==> config.mk <==
export PLATFORM = ihp-sg13g2
export DESIGN_NAME = riscv_mc_control
export DESIGN_NICKNAME = d
export VERILOG_FILES = /design/src/rtl/riscv_ctrl_pkg.sv /design/src/rtl/riscv_mc_control_alu_dec.sv /design/src/rtl/riscv_mc_control.sv
export SDC_FILE = /design/constraint.sdc
export NUM_CORES = 1
export LEC_CHECK = 0
export BUFFER_PORTS_ARGS = -buffer_cell sg13g2_buf_2
export CAP_MARGIN = 20
export CORE_AREA = 25 25 88 91
export CTS_BUF_LIST = sg13g2_buf_8
export CTS_CLUSTER_DIAMETER = 120
export CTS_CLUSTER_SIZE = 5
export DETAILED_ROUTE_END_ITERATION = 7
export DIE_AREA = 0 0 113 116
export PLACE_DENSITY = 0.74
export SLEW_MARGIN = 15
export SYNTH_ARGS = -nofsm -noshare
export SYNTH_HDL_FRONTEND = slang
export SYNTH_SLANG_ARGS = --single-unit
==> constraint.sdc <==
create_clock -name clk -period 1.3 [get_ports clk]
set_input_delay 0.065 -clock clk [delete_from_list [all_inputs] [get_ports clk]]
set_output_delay 0.065 -clock clk [all_outputs]
set_load 0.05 [all_outputs]
==> src/rtl/riscv_ctrl_pkg.sv <==
// Shared constants for the RV32I multicycle control unit.
// Opcodes, funct fields, ALU codes, mux selects and FSM state codes.
package riscv_ctrl_pkg;

  localparam logic [6:0] OP_R    = 7'b0110011;
  localparam logic [6:0] OP_I    = 7'b0010011;
  localparam logic [6:0] OP_LOAD = 7'b0000011;
  localparam logic [6:0] OP_STORE = 7'b0100011;
  localparam logic [6:0] OP_BR   = 7'b1100011;

  localparam logic [2:0] F3_ADD = 3'b000;
  localparam logic [2:0] F3_SLL = 3'b001;
  localparam logic [2:0] F3_W   = 3'b010;
  localparam logic [2:0] F3_XOR = 3'b100;
  localparam logic [2:0] F3_BNE = 3'b001;

  localparam logic [6:0] F7_BASE = 7'b0000000;
  localparam logic [6:0] F7_ALT  = 7'b0100000;

  localparam logic [2:0] ALU_ADD = 3'd0;
  localparam logic [2:0] ALU_SUB = 3'd1;
  localparam logic [2:0] ALU_XOR = 3'd2;
  localparam logic [2:0] ALU_SLL = 3'd3;
  localparam logic [2:0] ALU_NE  = 3'd4;

  localparam logic [1:0] SA_PC    = 2'd0;
  localparam logic [1:0] SA_OLDPC = 2'd1;
  localparam logic [1:0] SA_RS1   = 2'd2;

  localparam logic [1:0] SB_RS2  = 2'd0;
  localparam logic [1:0] SB_IMM  = 2'd1;
  localparam logic [1:0] SB_FOUR = 2'd2;

  localparam logic [1:0] RS_ALUOUT = 2'd0;
  localparam logic [1:0] RS_MEM    = 2'd1;
  localparam logic [1:0] RS_ALUY   = 2'd2;

  localparam logic [3:0] S_RESET    = 4'd0;
  localparam logic [3:0] S_FETCH    = 4'd1;
  localparam logic [3:0] S_DECODE   = 4'd2;
  localparam logic [3:0] S_EXEC_R   = 4'd3;
  localparam logic [3:0] S_EXEC_I   = 4'd4;
  localparam logic [3:0] S_MEM_ADDR = 4'd5;
  localparam logic [3:0] S_MEM_RD   = 4'd6;
  localparam logic [3:0] S_MEM_WR   = 4'd7;
  localparam logic [3:0] S_WB_ALU   = 4'd8;
  localparam logic [3:0] S_WB_MEM   = 4'd9;
  localparam logic [3:0] S_BRANCH   = 4'd10;
  localparam logic [3:0] S_TRAP     = 4'd11;

endpackage

==> src/rtl/riscv_mc_control_alu_dec.sv <==
// R-type funct3/funct7 decoder: ALU operation plus legality bit.
// Shared by the DECODE legality check and the EXEC_R ALU select.
module riscv_alu_dec
  import riscv_ctrl_pkg::*;
(
  input  logic [2:0] funct3,
  input  logic [6:0] funct7,
  output logic [2:0] alu_ctrl,
  output logic       legal
);

  always_comb begin
    alu_ctrl = ALU_ADD;
    legal    = 1'b0;
    unique case (1'b1)
      (funct3 == F3_ADD && funct7 == F7_BASE): begin
        alu_ctrl = ALU_ADD;
        legal    = 1'b1;
      end
      (funct3 == F3_ADD && funct7 == F7_ALT): begin
        alu_ctrl = ALU_SUB;
        legal    = 1'b1;
      end
      (funct3 == F3_XOR && funct7 == F7_BASE): begin
        alu_ctrl = ALU_XOR;
        legal    = 1'b1;
      end
      (funct3 == F3_SLL && funct7 == F7_BASE): begin
        alu_ctrl = ALU_SLL;
        legal    = 1'b1;
      end
      default: begin
        alu_ctrl = ALU_ADD;
        legal    = 1'b0;
      end
    endcase
  end

endmodule

==> src/rtl/riscv_mc_control.sv <==
// Multicycle control FSM for the RV32I subset datapath.
// Optional retired-instruction counter enabled by RV_CTRL_INSTRET_EN.
module riscv_mc_control
  import riscv_ctrl_pkg::*;
#(
  parameter bit RESET_TO_FETCH = 1'b1
) (
  input  logic        clk,
  input  logic        rst_n,
  input  logic        start,
  input  logic [31:0] instr,
  input  logic        zero,
  input  logic        mem_ready,
  output logic [2:0]  alu_ctrl,
  output logic [1:0]  alu_src_a,
  output logic [1:0]  alu_src_b,
  output logic [1:0]  result_src,
  output logic        adr_src,
  output logic        mem_read,
  output logic        mem_write,
  output logic        ir_write,
  output logic        pc_write,
  output logic        reg_write,
  output logic        illegal,
  output logic [31:0] instret
);

  logic [3:0] state;
  logic [3:0] nxt;
  logic [6:0] opcode;
  logic [2:0] f3;
  logic [6:0] f7;
  logic [2:0] r_ctrl;
  logic       r_legal;
  logic       unused_fields;

  assign opcode = instr[6:0];
  assign f3     = instr[14:12];
  assign f7     = instr[31:25];
  assign unused_fields = ^{instr[24:15], instr[11:7]};

  riscv_alu_dec u_dec (
    .funct3   (f3),
    .funct7   (f7),
    .alu_ctrl (r_ctrl),
    .legal    (r_legal)
  );

  always_ff @(posedge clk or negedge rst_n) begin
    if (!rst_n) state <= S_RESET;
    else        state <= nxt;
  end

  always_comb begin
    nxt = state;
    case (state)
      S_RESET:
        if (RESET_TO_FETCH || start) nxt = S_FETCH;
      S_FETCH:
        if (mem_ready) nxt = S_DECODE;
      S_DECODE: begin
        nxt = S_TRAP;
        unique case (1'b1)
          (opcode == OP_R):
            nxt = r_legal ? S_EXEC_R : S_TRAP;
          (opcode == OP_I):
            nxt = (f3 == F3_ADD) ? S_EXEC_I : S_TRAP;
          (opcode == OP_LOAD),
          (opcode == OP_STORE):
            nxt = (f3 == F3_W) ? S_MEM_ADDR : S_TRAP;
          (opcode == OP_BR):
            nxt = (f3 == F3_BNE) ? S_BRANCH : S_TRAP;
          default:
            nxt = S_TRAP;
        endcase
      end
      S_EXEC_R, S_EXEC_I:
        nxt = S_WB_ALU;
      S_MEM_ADDR:
        nxt = (opcode == OP_LOAD) ? S_MEM_RD : S_MEM_WR;
      S_MEM_RD:
        if (mem_ready) nxt = S_WB_MEM;
      S_MEM_WR:
        if (mem_ready) nxt = S_FETCH;
      S_WB_ALU, S_WB_MEM, S_BRANCH:
        nxt = S_FETCH;
      S_TRAP:
        nxt = S_TRAP;
      default:
        nxt = S_RESET;
    endcase
  end

  always_comb begin
    alu_ctrl   = ALU_ADD;
    alu_src_a  = SA_PC;
    alu_src_b  = SB_RS2;
    result_src = RS_ALUOUT;
    adr_src    = 1'b0;
    mem_read   = 1'b0;
    mem_write  = 1'b0;
    ir_write   = 1'b0;
    pc_write   = 1'b0;
    reg_write  = 1'b0;
    illegal    = 1'b0;
    case (state)
      S_FETCH: begin
        mem_read   = 1'b1;
        alu_src_b  = SB_FOUR;
        result_src = RS_ALUY;
        ir_write   = mem_ready;
        pc_write   = mem_ready;
      end
      S_DECODE: begin
        alu_src_a = SA_OLDPC;
        alu_src_b = SB_IMM;
      end
      S_EXEC_R: begin
        alu_src_a = SA_RS1;
        alu_ctrl  = r_ctrl;
      end
      S_EXEC_I, S_MEM_ADDR: begin
        alu_src_a = SA_RS1;
        alu_src_b = SB_IMM;
      end
      S_WB_ALU:
        reg_write = 1'b1;
      S_MEM_RD: begin
        mem_read = 1'b1;
        adr_src  = 1'b1;
      end
      S_WB_MEM: begin
        result_src = RS_MEM;
        reg_write  = 1'b1;
      end
      S_MEM_WR: begin
        mem_write = 1'b1;
        adr_src   = 1'b1;
      end
      S_BRANCH: begin
        alu_src_a = SA_RS1;
        alu_ctrl  = ALU_NE;
        pc_write  = ~zero;
      end
      S_TRAP:
        illegal = 1'b1;
      default: ;
    endcase
  end

`ifdef RV_CTRL_INSTRET_EN
  logic [31:0] cnt;
  logic        retire;

  // Counts completions only; RESET->FETCH is not a retirement.
  assign retire = (state == S_WB_ALU) || (state == S_WB_MEM) ||
                  (state == S_BRANCH) ||
                  (state == S_MEM_WR && mem_ready);

  always_ff @(posedge clk or negedge rst_n) begin
    if (!rst_n)      cnt <= '0;
    else if (retire) cnt <= cnt + 32'd1;
  end

  assign instret = cnt;
`else
  assign instret = '0;
`endif

endmodule

==> ihp-sg13g2_excerpts/config.mk <==
# Excerpt of ihp-sg13g2/config.mk
# The design's config.mk overrides what is set with ?=.
export DONT_USE_CELLS += \
sg13g2_lgcp_1 \
sg13g2_sighold \
sg13g2_slgcp_1 \
sg13g2_dfrbp_2
export CORE_MARGIN ?= 17.5
export PLACE_DENSITY ?= 0.65
export MIN_ROUTING_LAYER    ?= Metal2
export MAX_ROUTING_LAYER    ?= Metal5
==> ihp-sg13g2_excerpts/tech.lef <==
# Excerpt of ihp-sg13g2/lef/sg13g2_tech.lef
LAYER Metal2
  TYPE ROUTING ;
  DIRECTION VERTICAL ;
  PITCH 0.48 ;
  WIDTH 0.20 ;
END Metal2
LAYER Metal3
  TYPE ROUTING ;
  DIRECTION HORIZONTAL ;
  PITCH 0.42 ;
  WIDTH 0.20 ;
END Metal3
LAYER Metal4
  TYPE ROUTING ;
  DIRECTION VERTICAL ;
  PITCH 0.48 ;
  WIDTH 0.20 ;
END Metal4
LAYER Metal5
  TYPE ROUTING ;
  DIRECTION HORIZONTAL ;
  PITCH 0.42 ;
  WIDTH 0.20 ;
END Metal5
# Excerpt of ihp-sg13g2/lef/sg13g2_stdcell.lef
SITE CoreSite
  CLASS CORE ;
  SIZE 0.48 BY 3.78 ;
END CoreSite
==> ihp-sg13g2_excerpts/setRC.tcl <==
# Excerpt of ihp-sg13g2/setRC.tcl
# kohm/um and pF/um, for estimates until the routed wires are extracted.
set_layer_rc -layer Metal2 -resistance 2.53519E-03 -capacitance 1.69121E-04
set_layer_rc -layer Metal3 -resistance 1.54329E-03 -capacitance 1.82832E-04
set_layer_rc -layer Metal4 -resistance 6.31424E-04 -capacitance 1.66454E-04
set_layer_rc -layer Metal5 -resistance 6.84051E-04 -capacitance 8.57431E-05
set_wire_rc -signal -resistance 2.07259E-03 -capacitance 1.73072E-04
set_wire_rc -clock -resistance 2.48603E-03 -capacitance 1.44812E-04
==> ihp-sg13g2_excerpts/cells.lib <==
/* Parts of the Liberty data used for synthesis and timing (excerpt, values as in the source). It
   holds, for a selection of cell families, the type with the most total area after synthesis of run
   1. It also covers part of the worst setup path after layout of run 1. Delay tables are given for
   some arcs of that path, cut to the rows and columns near its slews and loads. Where several
   tables fit an arc's edges, the slowest sets its delay; tables that set no delay on this path are
   left out. Everything else is left out. */
/* ihp-sg13g2/lib/sg13g2_stdcell_typ_1p20V_25C.lib */
library (sg13g2_stdcell_typ_1p20V_25C) {
  delay_model : table_lookup;
  capacitive_load_unit (1,pf);
  leakage_power_unit : "1pW";
  time_unit : "1ns";
  voltage_unit : "1V";
  input_threshold_pct_fall : 50;
  input_threshold_pct_rise : 50;
  nom_temperature : 25;
  nom_voltage : 1.2;
  output_threshold_pct_fall : 50;
  output_threshold_pct_rise : 50;
  slew_lower_threshold_pct_fall : 20;
  slew_lower_threshold_pct_rise : 20;
  slew_upper_threshold_pct_fall : 80;
  slew_upper_threshold_pct_rise : 80;
  operating_conditions (sg13g2_stdcell_typ_1p20V_25C) {
    process : 1;
    temperature : 25;
    voltage : 1.2;
  }
  lu_table_template (TIMING_DELAY_7x7ds1) {
    variable_1 : input_net_transition;
    variable_2 : total_output_net_capacitance;
  }
  cell (sg13g2_a21o_1) {
    area : 12.7008;
    pin (X) {
      direction : "output";
      function : "((A1*A2)+B1)";
      timing () {
        related_pin : "B1";
        timing_sense : positive_unate;
        timing_type : combinational;
        when : "(A1 * !A2)";
        cell_rise (TIMING_DELAY_7x7ds1) {
          index_1 ("0.0186, 0.0966, 0.174");
          index_2 ("0.001, 0.0234, 0.039");
          values ( \
            "0.0528939, 0.119182, 0.162454", \
            "0.0869486, 0.154797, 0.198204", \
            "0.1082, 0.178382, 0.221807" \
          );
        }
      }
    }
    pin (A1) {
      direction : "input";
      capacitance : 0.00271758;
    }
    pin (A2) {
      direction : "input";
      capacitance : 0.00280734;
    }
    pin (B1) {
      direction : "input";
      capacitance : 0.00263163;
    }
  }
  cell (sg13g2_a21oi_1) {
    area : 9.072;
    cell_leakage_power : 114.477;
    pin (Y) {
      direction : "output";
      function : "!((A1*A2)+B1)";
    }
    pin (A1) {
      direction : "input";
      capacitance : 0.00301392;
    }
    pin (A2) {
      direction : "input";
      capacitance : 0.00304949;
    }
    pin (B1) {
      direction : "input";
      capacitance : 0.00287829;
    }
  }
  cell (sg13g2_and2_1) {
    area : 9.072;
    pin (X) {
      direction : "output";
      function : "(A*B)";
      timing () {
        related_pin : "B";
        timing_sense : positive_unate;
        timing_type : combinational;
        cell_rise (TIMING_DELAY_7x7ds1) {
          index_1 ("0.0186, 0.0966, 0.174");
          index_2 ("0.001, 0.0234");
          values ( \
            "0.0708644, 0.139707", \
            "0.101782, 0.171414", \
            "0.12286, 0.19369" \
          );
        }
      }
    }
    pin (A) {
      direction : "input";
      capacitance : 0.00254256;
    }
    pin (B) {
      direction : "input";
      capacitance : 0.00253612;
    }
  }
  cell (sg13g2_buf_1) {
    area : 7.2576;
    cell_leakage_power : 110.317;
    pin (X) {
      direction : "output";
      function : "A";
    }
    pin (A) {
      direction : "input";
      capacitance : 0.00226339;
    }
  }
  cell (sg13g2_buf_2) {
    area : 9.072;
    pin (X) {
      direction : "output";
      function : "A";
      timing () {
        related_pin : "A";
        timing_sense : positive_unate;
        timing_type : combinational;
        cell_rise (TIMING_DELAY_7x7ds1) {
          index_1 ("0.0186, 0.0966, 0.174");
          index_2 ("0.001, 0.0468, 0.078");
          values ( \
            "0.0560683, 0.126202, 0.169967", \
            "0.0935084, 0.164723, 0.20844", \
            "0.117733, 0.190429, 0.234213" \
          );
        }
      }
    }
    pin (A) {
      direction : "input";
      capacitance : 0.00261926;
    }
  }
  cell (sg13g2_dfrbpq_1) {
    area : 48.9888;
    cell_leakage_power : 510.516;
    pin (Q) {
      direction : "output";
      function : "IQ";
      timing () {
        related_pin : "CLK";
        timing_sense : non_unate;
        timing_type : rising_edge;
        cell_rise (TIMING_DELAY_7x7ds1) {
          index_1 ("0.0186, 0.0966");
          index_2 ("0.001, 0.0234, 0.039");
          values ( \
            "0.156312, 0.221556, 0.264872", \
            "0.193883, 0.259702, 0.303134" \
          );
        }
      }
    }
    pin (CLK) {
      direction : "input";
      capacitance : 0.00276968;
    }
    pin (D) {
      direction : "input";
      capacitance : 0.00141962;
    }
    pin (RESET_B) {
      direction : "input";
      capacitance : 0.00508666;
    }
    ff (IQ,IQN) {
      clear : "RESET_B'";
      clocked_on : "CLK";
      next_state : "D";
    }
  }
  cell (sg13g2_nor2b_1) {
    area : 9.072;
    pin (Y) {
      direction : "output";
      function : "!(A+!B_N)";
      timing () {
        related_pin : "B_N";
        timing_sense : positive_unate;
        timing_type : combinational;
        cell_rise (TIMING_DELAY_7x7ds1) {
          index_1 ("0.0966, 0.174");
          index_2 ("0.001, 0.0234");
          values ( \
            "0.105429, 0.236985", \
            "0.126989, 0.258726" \
          );
        }
      }
    }
    pin (A) {
      direction : "input";
      capacitance : 0.00292348;
    }
    pin (B_N) {
      direction : "input";
      capacitance : 0.00226593;
    }
  }
  cell (sg13g2_nor3_1) {
    area : 9.072;
    cell_leakage_power : 95.0841;
    pin (Y) {
      direction : "output";
      function : "!(A+B+C)";
    }
    pin (A) {
      direction : "input";
      capacitance : 0.00301098;
    }
    pin (B) {
      direction : "input";
      capacitance : 0.00302226;
    }
    pin (C) {
      direction : "input";
      capacitance : 0.00289876;
    }
  }
  cell (sg13g2_o21ai_1) {
    area : 9.072;
    cell_leakage_power : 126.64;
    pin (Y) {
      direction : "output";
      function : "!((A1+A2)*B1)";
    }
    pin (A1) {
      direction : "input";
      capacitance : 0.00337155;
    }
    pin (A2) {
      direction : "input";
      capacitance : 0.0033406;
    }
    pin (B1) {
      direction : "input";
      capacitance : 0.00320963;
    }
  }
}
== The excerpt's cells in the synthesized netlist of run 1 ==
{| class="wikitable"
|+ Instances and area
! library cell !! count !! area of all instances (sq um)
|-
| buf_1 || 33 || 239.5
|-
| dfrbpq_1 || 4 || 196.0
|-
| o21ai_1 || 10 || 90.7
|-
| nor3_1 || 8 || 72.6
|-
| a21oi_1 || 7 || 63.5
|-
| and2_1 || 6 || 54.4
|-
| a21o_1 || 4 || 50.8
|-
| nor2b_1 || 5 || 45.4
|-
| buf_2 || 3 || 27.2
|-
| types not in the excerpt (15) || 37 || 377.3
|-
| total || 117 || 1217.3
|}

== Worst setup path after layout of run 1, arc by arc ==
Loads are pin plus wire capacitance. Wire resistance can move a delay away from a plain table lookup.

* Path kind: register to output
* Clock arrival at the launching flip-flop: 0.1157 ns

{| class="wikitable"
|+ Arcs
! library cell !! timing arc !! edge in and out !! wire delay to the input (ns) !! input transition (ns) !! fanout !! load (pF) !! arc delay (ns) !! output arrival (ns)
|-
| dfrbpq_1 || CLK to Q || rise to rise || 0.0000 || 0.0174 || 5 || 0.0245 || 0.2239 || 0.3396
|-
| nor2b_1 || B_N to Y || rise to rise || 0.0002 || 0.1054 || 3 || 0.0121 || 0.1729 || 0.5127
|-
| and2_1 || B to X || rise to rise || 0.0001 || 0.1250 || 4 || 0.0170 || 0.1596 || 0.6723
|-
| and2_1 || B to X || rise to rise || 0.0001 || 0.0805 || 2 || 0.0072 || 0.1147 || 0.7871
|-
| a21o_1 || B1 to X || rise to rise || 0.0000 || 0.0425 || 1 || 0.0035 || 0.0708 || 0.8579
|-
| buf_2 || A to X || rise to rise || 0.0000 || 0.0307 || 1 || 0.0544 || 0.1420 || 1.0000
|}

* Data arrival time: 1.0012 ns
* Data required time: 1.2350 ns
* Slack: 0.2338 ns

==> metrics.md, run 1 <==
| Metric | Value |
|---|---|
| Number of tapcells | `0` |
| Longest Clk Path Bufs | `2` |
| Netlist cell types | `24` |
| DP HPWL | `3490 µm` |
| Clock latency on the worst-skew pair | `0.12 ns` |
| Via Count | `725` |
| I/O Buffers | `36` |
| Die height | `116 µm` |
| Max Clk Rate | `0.938 GHz` |
| Post-Syn Area | `1220 µm²` |
| Top-count cell post-synth | `buf_1` |
| Gate count after technology mapping | `117` |
| Ant diodes | `0` |
| Vias in the first global route | `814` |
| Total grt overflow | `0` |
| Share of cells above drive strength 1 | `27.1%` |
| Total Routing Usage GR | `4.05%` |
| Max reg flops | `4` |
| Crit start category | `flip-flop` |
| Total Neg Setup Slack | `0 ns` |
| CTS tree | `built` |
| Wirelength, routed | `3870 µm` |
| Die Wd | `113 µm` |
| Largest net degree at the start of global routing | `9` |
| Worst hold path class | `input port to asynchronous set/reset pin` |
| CTS clk-pin slew, worst paths | `0.02 ns` |
| RSZ-0062 raised after global routing | `no` |
| Initial antenna violation count | `0` |
| Drt via density | `4.68` |
| Clk root buf | `buf_8` |
| Most frequent cells after synthesis | `buf_1 (33), o21ai_1 (10), nor3_1 (8)` |
| Final count of hold timing violations | `0` |
| Crit. End Element | `primary output` |
| Cell Rows | `17` |
| Largest regs | `state: 4 flops` |
| Wire length per cell | `25.0 µm` |
| CTS-repair resized insts | `0` |
| Worst EP arrival | `1.00 ns` |
| First-pass GRT wire length | `5680 µm` |
| Final setup violation count | `0` |
| Initial Util | `30.4%` |
| Post-CTS setup buffer count | `0` |
| Largest Register | `state` |
| Total CTS buffers | `3` |
| Full die area | `13100 µm²` |
| PD cells | `773 nW/µm²` |
| DP Area | `1530 µm²` |
| Synth warn | `1` |
| Antenna Nets Post-Route | `0` |
| Cell taking the most area after synthesis | `buf_1` |
| Peak fanout along the critical path | `5` |
| Flip-flop and latch count after synthesis | `4` |
| Top-area cell type share of the netlist area | `19.7%` |
| Num ports | `85` |
| Fin Clk Skew | `0.000288 ns` |
| Relative slew slack | `91.3%` |
| Area growth from synthesis to layout | `31.6%` |
| Final Cycle Share | `82.0%` |
| Total power | `1240 µW` |
| Status | `finished clean` |
| Peak supply drop | `3.91 mV` |
| Worst Tran Pin Value | `0.217 ns` |
| CTS H-tree lvls | `1` |
| Post-layout min period | `1.07 ns` |
| Drt drc | `0` |
| Worst EP required | `1.24 ns` |
| Mean Syn Cell Area | `10.4 µm²` |
| Maxcap violations | `0` |
| Sequential element share of the synthesized area | `16.1%` |
| Nets@finish | `194` |
| Final slew viol count | `0` |
| Core area | `4010 µm²` |
| Ys flop type | `dfrbpq_1` |
| Initial DRC Count | `50` |
| Gpl congestion | `0.556` |
| Cts hold-fix bufs | `0` |
| Max-fanout violation count | `0` |
| Pre-antenna DRT Iters | `4` |
| CTS Sinks | `4` |
| Finished Cell Area | `1600 µm²` |
| Top post-synthesis cells by area | `buf_1 (20%), dfrbpq_1 (16%), o21ai_1 (7.5%)` |
| WS Path Type | `flip-flop to primary output` |
| Pleak | `0.153 µW` |
worst paths after layout:
check                           startpoint  endpoint  slack (ns)  cells past startpoint
worst min-delay path                 rst_n  state[2]        0.14                      1
worst max-delay path              state[0]  pc_write        0.23                      5
worst max register to register    state[0]  state[3]        0.31                      6
worst min register to register    state[0]  state[3]        0.42                      2
max in group asynchronous            rst_n  state[0]        1.14                      1
min in group clk                 mem_ready  state[0]        0.22                      3
cell type report:
type	count	area (µm²)
repair buffers	41	363
clock buffers	3	70.8
tie cells	32	232
flip-flops and latches	4	196
inverters	4	21.8
multi-input cells	71	719
fillers	285	2410
per-stage QoR:
step / instances / hold slack [ns] / util, % / setup slack [ns]
after floorplan: 148 / 0.162 / - / 0.101
after global placement: 152 / 0.264 / 38.2 / 0.304
after detailed placement: 152 / 0.264 / 38.2 / 0.261
after CTS: 155 / 0.143 / 40.0 / 0.237
after global routing: 155 / 0.145 / 40.0 / 0.131
final: 155 / 0.143 / 40.0 / 0.234
cells in the final DEF (no fill, tap or decap), types with 3 or more instances in the layout:
master,n
nor2_1,5
dfrbpq_1,4
a21o_1,4
and2_1,6
a22oi_1,3
a21oi_1,7
tielo,32
inv_1,4
buf_2,36
o21ai_1,10
nor2b_1,5
buf_8,3
nand2b_1,5
xnor2_1,3
nor3_1,7
nand2_1,4
buf_1,5
worst max-delay path: stages (launching register included):
cell and delay (ns):
dfrbpq_1 0.22, nor2b_1 0.17, and2_1 0.16, and2_1 0.11, a21o_1 0.07, buf_2 0.14
per-layer routing:
layer | vias up | routed length [µm] | track usage, %
Metal1 | 412 | - | -
Metal2 | 306 | 1910 | 9.46
Metal3 | 7 | 1940 | 6.97
Metal4 | 0 | 17 | 0
Metal5 | - | 0 | 0
kinds of logic after synthesis:
family	Yosys count	synth area share, %
AND/OR/NAND/NOR	44	35.3
buffers and inverters	41	24.9
XOR/XNOR	3	3.58
AO/OA/AOI/OAI	24	19.5
flip-flops	4	16.1
other	1	0.596
power breakdown:
group / total (µW) / internal [µW] / switching (µW)
combinational: 770 / 208 / 562
sequential: 259 / 224 / 34.9
clock: 209 / 169 / 40.4
Note: power is estimated with default switching activity, not from simulation.
==> run 2: changes to the inputs <==
--- a/config.mk
+++ b/config.mk
@@ -13,7 +13,7 @@
 export CTS_CLUSTER_SIZE = 5
 export DETAILED_ROUTE_END_ITERATION = 7
 export DIE_AREA = 0 0 113 116
-export PLACE_DENSITY = 0.74
+export PLACE_DENSITY = 0.77
 export SLEW_MARGIN = 15
 export SYNTH_ARGS = -nofsm -noshare
 export SYNTH_HDL_FRONTEND = slang
==> constraint.sdc (replaced) <==
create_clock -name clk -period 0.95 [get_ports clk]
set_input_delay 0.0475 -clock clk [delete_from_list [all_inputs] [get_ports clk]]
set_output_delay 0.0475 -clock clk [all_outputs]
set_load 0.05 [all_outputs]
==> run 2 against run 1 <==
Against the previous run: clock skew is 0.0014 ns higher; power is 55% higher; register-to-register slack worse by 0.23 ns; critical path depth is 1 higher; via count is 4.8% higher; design area is 18% higher; combinational power is 64% higher; non-clock buffer count is 11 higher; cell count is 7.1% higher; critical endpoint is now alu_ctrl[1]; largest cell class unchanged; largest power group unchanged.
==> metrics.md, run 2 (synthesized netlist as in run 1, its figures left out) <==
| Metric | Value |
|---|---|
| Status | `finished clean` |
| Maxcap violations | `0 (unchanged)` |
| Cells after DPL | `159 (+4.6%)` |
| Total CTS buffers | `3 (unchanged)` |
| CTS tree | `built` |
| Pre-antenna DRT Iters | `4 (unchanged)` |
| DR WL Metal3 | `1470 µm (-24%)` |
| Final Cycle Share | `99.7%` |
| Max-fanout violation count | `0 (unchanged)` |
| Num ports | `85 (unchanged)` |
| Pleak | `0.142 µW (-7.0%)` |
| Initial Util | `30.4% (unchanged)` |
| Max Clk Rate | `1.06 GHz` |
| Post-layout min period | `0.947 ns` |
| Max reg flops | `4 (unchanged)` |
| Largest regs | `state: 4 flops` |
| Relative slew slack | `93.3% (+2.0 points)` |
| Wire length per cell | `24.6 µm (-1.6%)` |
| Non-Filler Instances | `166 (+7.1%)` |
| Final setup violation count | `0 (unchanged)` |
| Finished Cell Area | `1880 µm² (+18%)` |
| Total power | `1910 µW (+55%)` |
| Peak fanout along the critical path | `2 (-3)` |
| CTS H-tree lvls | `1 (unchanged)` |
| Final count of hold timing violations | `0 (unchanged)` |
| Largest net degree at the start of global routing | `9 (unchanged)` |
| Drt drc | `0 (unchanged)` |
| Cell Rows | `17 (unchanged)` |
| Drt via density | `4.58 (-2.1%)` |
| Ant diodes | `0 (unchanged)` |
| Cts hold-fix bufs | `0 (unchanged)` |
| First-pass GRT wire length | `5680 µm (unchanged)` |
| RSZ-0062 raised after global routing | `yes` |
| Largest Register | `state` |
| Longest Clk Path Bufs | `2 (unchanged)` |
| Worst R2R Start | `state[2]` |
| Total grt overflow | `0 (unchanged)` |
| Via Count | `760 (+4.8%)` |
| CTS clk-pin slew, worst paths | `0.02 ns (about the same)` |
| Area growth from synthesis to layout | `54.7%` |
| Fin Hold WS | `0.122 ns (-0.0211 ns)` |
| Fin Clk Skew | `0.00172 ns (+0.00144 ns)` |
| Nets@finish | `205 (+5.7%)` |
| WL Metal4 | `42 µm (+150%)` |
| Worst Tran Pin Value | `0.167 ns (-0.0497 ns)` |
| Wl on Metal2 | `2570 µm (+34%)` |
| Most frequent cells in the layout | `tielo (32), buf_2 (29), o21ai_1 (10), buf_1 (10), buf_8 (9)` |
| Crit start category | `input port` |
| Full die area | `13100 µm² (unchanged)` |
| Crit. End Element | `primary output` |
| Total Routing Usage GR | `4.16% (+0.10 points)` |
| Initial antenna violation count | `0 (unchanged)` |
| Antenna Nets Post-Route | `0 (unchanged)` |
| Die height | `116 µm (unchanged)` |
| Final slew viol count | `0 (unchanged)` |
| Clock latency on the worst-skew pair | `0.12 ns (about the same)` |
| Clk root buf | `buf_8` |
| Gpl congestion | `0.556 (about the same)` |
| Wirelength, routed | `4080 µm (+5.4%)` |
| Die Wd | `113 µm (unchanged)` |
| Vias in the first global route | `775 (-4.8%)` |
| Core area | `4010 µm² (unchanged)` |
| PD cells | `1020 nW/µm² (+32%)` |
| Worst hold path class | `input port to asynchronous set/reset pin` |
| Number of tapcells | `0 (unchanged)` |
| CTS Sinks | `4 (unchanged)` |
| I/O Buffers | `36 (unchanged)` |
| Share of cells above drive strength 1 | `36.7% (+9.7 points)` |
| Commonest non-fill, non-tap cell in the layout | `tielo` |
| WS Path Type | `input port to primary output` |
| Worst EP required | `0.90 ns (-0.34 ns)` |
| DP Area | `1600 µm² (+4.7%)` |
| Crit path from | `instr[26]` |
| Initial DRC Count | `73 (+46%)` |
| DP HPWL | `3590 µm (+2.8%)` |
| Worst EP arrival | `0.90 ns (-0.10 ns)` |
| Peak supply drop | `4.70 mV (+20%)` |
[run 2: power by group]
group	internal [µW]	switching, µW
Sequential	314	51.0
Clock	231	63.2
Combinational	447	808
Total	992	922
[run 2: stage by stage]
| step | setup slack, ns | util, % | setup TNS, ns |
|---|---|---|---|
| after floorplan | -0.129 | - | -0.500 |
| after global placement | -0.0167 | 40.0 | -0.0224 |
| after detailed placement | -0.0346 | 40.0 | -0.0527 |
| after CTS | 0.0000480 | 43.6 | 0 |
| after global routing | -0.0953 | 47.0 | -0.362 |
| final | 0.00296 | 47.0 | 0 |
[run 2: cell type report]
type / count / area, µm²
Fill cell: 265 / 2130
Multi-Input combinational cell: 71 / 746
Timing Repair Buffer: 52 / 610
Tie cell: 32 / 232
Sequential cell: 4 / 201
Clock buffer: 3 / 70.8
Inverter: 4 / 23.6
[run 2: final timing paths]
kind | to | slack, ns | cells after the start
worst min-delay path | state[2] | 0.12 | 1
worst min register to register | state[0] | 0.40 | 2
worst max-delay path | alu_ctrl[1] | 0.003 | 6
min in group clk | state[0] | 0.20 | 3
max in group asynchronous | state[3] | 0.81 | 1
worst max register to register | state[1] | 0.08 | 7
[run 2: timing repair]
action / CTS / global route
gates resized for setup: 13 / 15
pin swaps: 2 / 2
setup buffers: 0 / 4
setup endpoints to repair: 8 / 10
[run 2: routing by layer]
layer | vias up | track usage, % | part of all wire [%]
Metal5 | - | 0 | 0
Metal1 | 431 | - | -
Metal2 | 319 | 12.3 | 63
Metal3 | 10 | 5.10 | 36
Metal4 | 0 | 0 | 1.0
[run 2: worst max-delay path: stages]
cell,delay (ns)
buf_16,0.06
or4_1,0.21
nor4_2,0.13
nand4_1,0.16
nor3_1,0.14
buf_4,0.16
==> run 3: changes to the inputs <==
--- a/config.mk
+++ b/config.mk
@@ -13,7 +13,7 @@
 export CTS_CLUSTER_SIZE = 5
 export DETAILED_ROUTE_END_ITERATION = 7
 export DIE_AREA = 0 0 113 116
-export PLACE_DENSITY = 0.77
+export PLACE_DENSITY = 0.74
 export SLEW_MARGIN = 15
 export SYNTH_ARGS = -nofsm -noshare
 export SYNTH_HDL_FRONTEND = slang
==> constraint.sdc (replaced) <==
create_clock -name clk -period 0.91 [get_ports clk]
set_input_delay 0.0455 -clock clk [delete_from_list [all_inputs] [get_ports clk]]
set_output_delay 0.0455 -clock clk [all_outputs]
set_load 0.05 [all_outputs]
==> run 3 against run 2 <==
Against the previous run: critical path type is now flip-flop to primary output; count of clock-buffer cells in the layout stayed put; largest cell class unchanged; the run now ends with negative setup slack unresolved; design area is 3.9% higher; register-to-register slack worse by 0.07 ns.
==> metrics.md, run 3 (synthesized netlist as in run 1, its figures left out) <==
| Metric | Value |
|---|---|
| Initial Util | `30.4% (unchanged)` |
| Total Routing Usage GR | `4.11% (-0.047 points)` |
| Clock latency on the worst-skew pair | `0.12 ns (about the same)` |
| Die Wd | `113 µm (unchanged)` |
| Worst EP arrival | `0.88 ns (-0.02 ns)` |
| Drt drc | `0 (unchanged)` |
| Final count of hold timing violations | `0 (unchanged)` |
| Crit. End Element | `primary output` |
| WS Path Type | `flip-flop to primary output` |
| Final Cycle Share | `102%` |
| Pre-antenna DRT Iters | `4 (unchanged)` |
| Wire length per cell | `24.1 µm (-1.8%)` |
| Initial DRC Count | `58 (-21%)` |
| Cts hold-fix bufs | `0 (unchanged)` |
| Initial antenna violation count | `0 (unchanged)` |
| Largest regs | `state: 4 flops` |
| CTS H-tree lvls | `1 (unchanged)` |
| Total grt overflow | `0 (unchanged)` |
| Peak fanout along the critical path | `5 (+3)` |
| RR Endpoint | `state[3]` |
| Largest Register | `state` |
| Wl on Metal2 | `2500 µm (-2.8%)` |
| Total CTS buffers | `3 (unchanged)` |
| Relative slew slack | `93.4% (about the same)` |
| Clk root buf | `buf_8` |
| Worst Tran Pin Value | `0.166 ns (-0.00145 ns)` |
| Commonest non-fill, non-tap cell in the layout | `tielo` |
| Wirelength, routed | `4150 µm (+1.7%)` |
| Total Neg Setup Slack | `-0.0345 ns (-0.0345 ns)` |
| R2R depth | `6 (-1)` |
| FILL cells | `263 (-0.75%)` |
| CTS Sinks | `4 (unchanged)` |
| Peak supply drop | `13.4 mV (+190%)` |
| Drt via density | `4.47 (-2.3%)` |
| Nets@finish | `211 (+2.9%)` |
| Vias in the first global route | `778 (+0.39%)` |
| Fin Clk Skew | `0.00197 ns (+0.000246 ns)` |
| Number of tapcells | `0 (unchanged)` |
| RSZ-0062 raised after global routing | `yes` |
| Most frequent cells in the layout | `tielo (32), buf_2 (30), buf_1 (15), buf_8 (13), o21ai_1 (10)` |
| Full die area | `13100 µm² (unchanged)` |
| First-pass GRT wire length | `5680 µm (unchanged)` |
| Max Clk Rate | `1.08 GHz` |
| Maxcap violations | `0 (unchanged)` |
| PD cells | `1080 nW/µm² (+6.1%)` |
| Share of cells above drive strength 1 | `39.0% (+2.2 points)` |
| Worst EP required | `0.86 ns (-0.04 ns)` |
| Non-Filler Instances | `172 (+3.6%)` |
| Max-fanout violation count | `0 (unchanged)` |
| Longest Clk Path Bufs | `2 (unchanged)` |
| Die height | `116 µm (unchanged)` |
| Final setup margin | `-0.0185 ns (-0.0215 ns)` |
| Pleak | `0.139 µW (-2.5%)` |
| Failing checks | `negative setup slack` |
| Status | `finished, violations left` |
| Crit start category | `flip-flop` |
| Max reg flops | `4 (unchanged)` |
| Core area | `4010 µm² (unchanged)` |
| WL Metal4 | `29 µm (-31%)` |
| DP HPWL | `3610 µm (+0.48%)` |
| Final slew viol count | `0 (unchanged)` |
| CTS tree | `built` |
| Crit path from | `state[0]` |
| Final setup violation count | `2 (+2)` |
| Area occupied by registers | `203 µm² (+0.90%)` |
| Cells after DPL | `162 (+1.9%)` |
| Via Count | `769 (+1.2%)` |
| I/O Buffers | `36 (unchanged)` |
| Cell Rows | `17 (unchanged)` |
| Gpl congestion | `0.563 (+1.2%)` |
| Num ports | `85 (unchanged)` |
| Total power | `2110 µW (+10%)` |
| CTS clk-pin slew, worst paths | `0.02 ns (about the same)` |
| Worst setup path endpoint | `alu_ctrl[0]` |
| DR WL Metal3 | `1620 µm (+11%)` |
| Area of the multi-input gates | `766 µm² (+2.7%)` |
| Area growth from synthesis to layout | `60.7%` |
| Largest net degree at the start of global routing | `9 (unchanged)` |
| Worst R2R Start | `state[2]` |
| Post-layout min period | `0.929 ns` |
| Antenna Nets Post-Route | `0 (unchanged)` |
| Worst hold path class | `input port to asynchronous set/reset pin` |
| Ant diodes | `0 (unchanged)` |
| R2r setup slk | `0.01 ns (-0.07 ns)` |
run 3: cell count changes in the layout (fill, tap and decap cells not counted), moves of 2 or more:
cell	before	now
nor3_1	6	4
buf_4	6	3
buf_1	10	15
buf_8	9	13
nor3_2	2	4
run 3: how the worst min path moves through the flow:
stage           from        to  slack (ns)  cells after the start
2_1_floorplan  rst_n  state[0]        0.14                      0
3_3_place_gp   rst_n  state[0]        0.25                      1
3_5_place_dp   rst_n  state[0]        0.25                      1
4_1_cts        rst_n  state[1]        0.12                      1
5_1_grt        rst_n  state[3]        0.12                      1
6_report       rst_n  state[1]        0.12                      1
run 3: cell type report:
cell class              count  share of cell area, %
flip-flops and latches      4                   10.4
inverters                   4                   1.21
multi-input cells          71                   39.1
tie cells                  32                   11.9
clock buffers               3                   3.62
repair buffers             58                   33.8
run 3: through the flow:
step / utilization (%) / setup WS (ns) / cell area, µm² / hold WS (ns)
finish: 48.8 / -0.0185 / 1960 / 0.120
global route: 48.8 / -0.117 / 1960 / 0.120
CTS: 45.5 / -0.0356 / 1830 / 0.120
detailed placement: 41.1 / -0.0496 / 1650 / 0.245
global placement: 41.1 / -0.0421 / 1650 / 0.245
floorplan: - / -0.165 / 1470 / 0.143
run 3: critical path, stage by stage (launching register included):
cell,delay (ns)
dfrbpq_2,0.21
buf_2,0.10
nand4_1,0.14
buf_1,0.11
nor3_2,0.09
buf_8,0.12
run 3: what timing repair did:
item                                    4_1_cts  5_1_grt
gates resized for setup                      16       17
endpoints found under the setup margin       10       14
endpoints found under the hold margin         0        0
pin swaps                                     4        8
setup buffers                                 2        5
run 3: power by group:
group	internal [µW]	total, µW	switching (µW)
Combinational	545	1420	873
Sequential	331	379	48.2
Clock	241	311	70.3
Total	1120	2110	992
run 3: metal layers:
layer   share of wire [%]  GRT usage, %  up-vias
Metal5                  0             0        -
Metal4               0.70             0        0
Metal3                 39          5.63        7
Metal2                 60          11.4      318
Metal1                  -             -      444
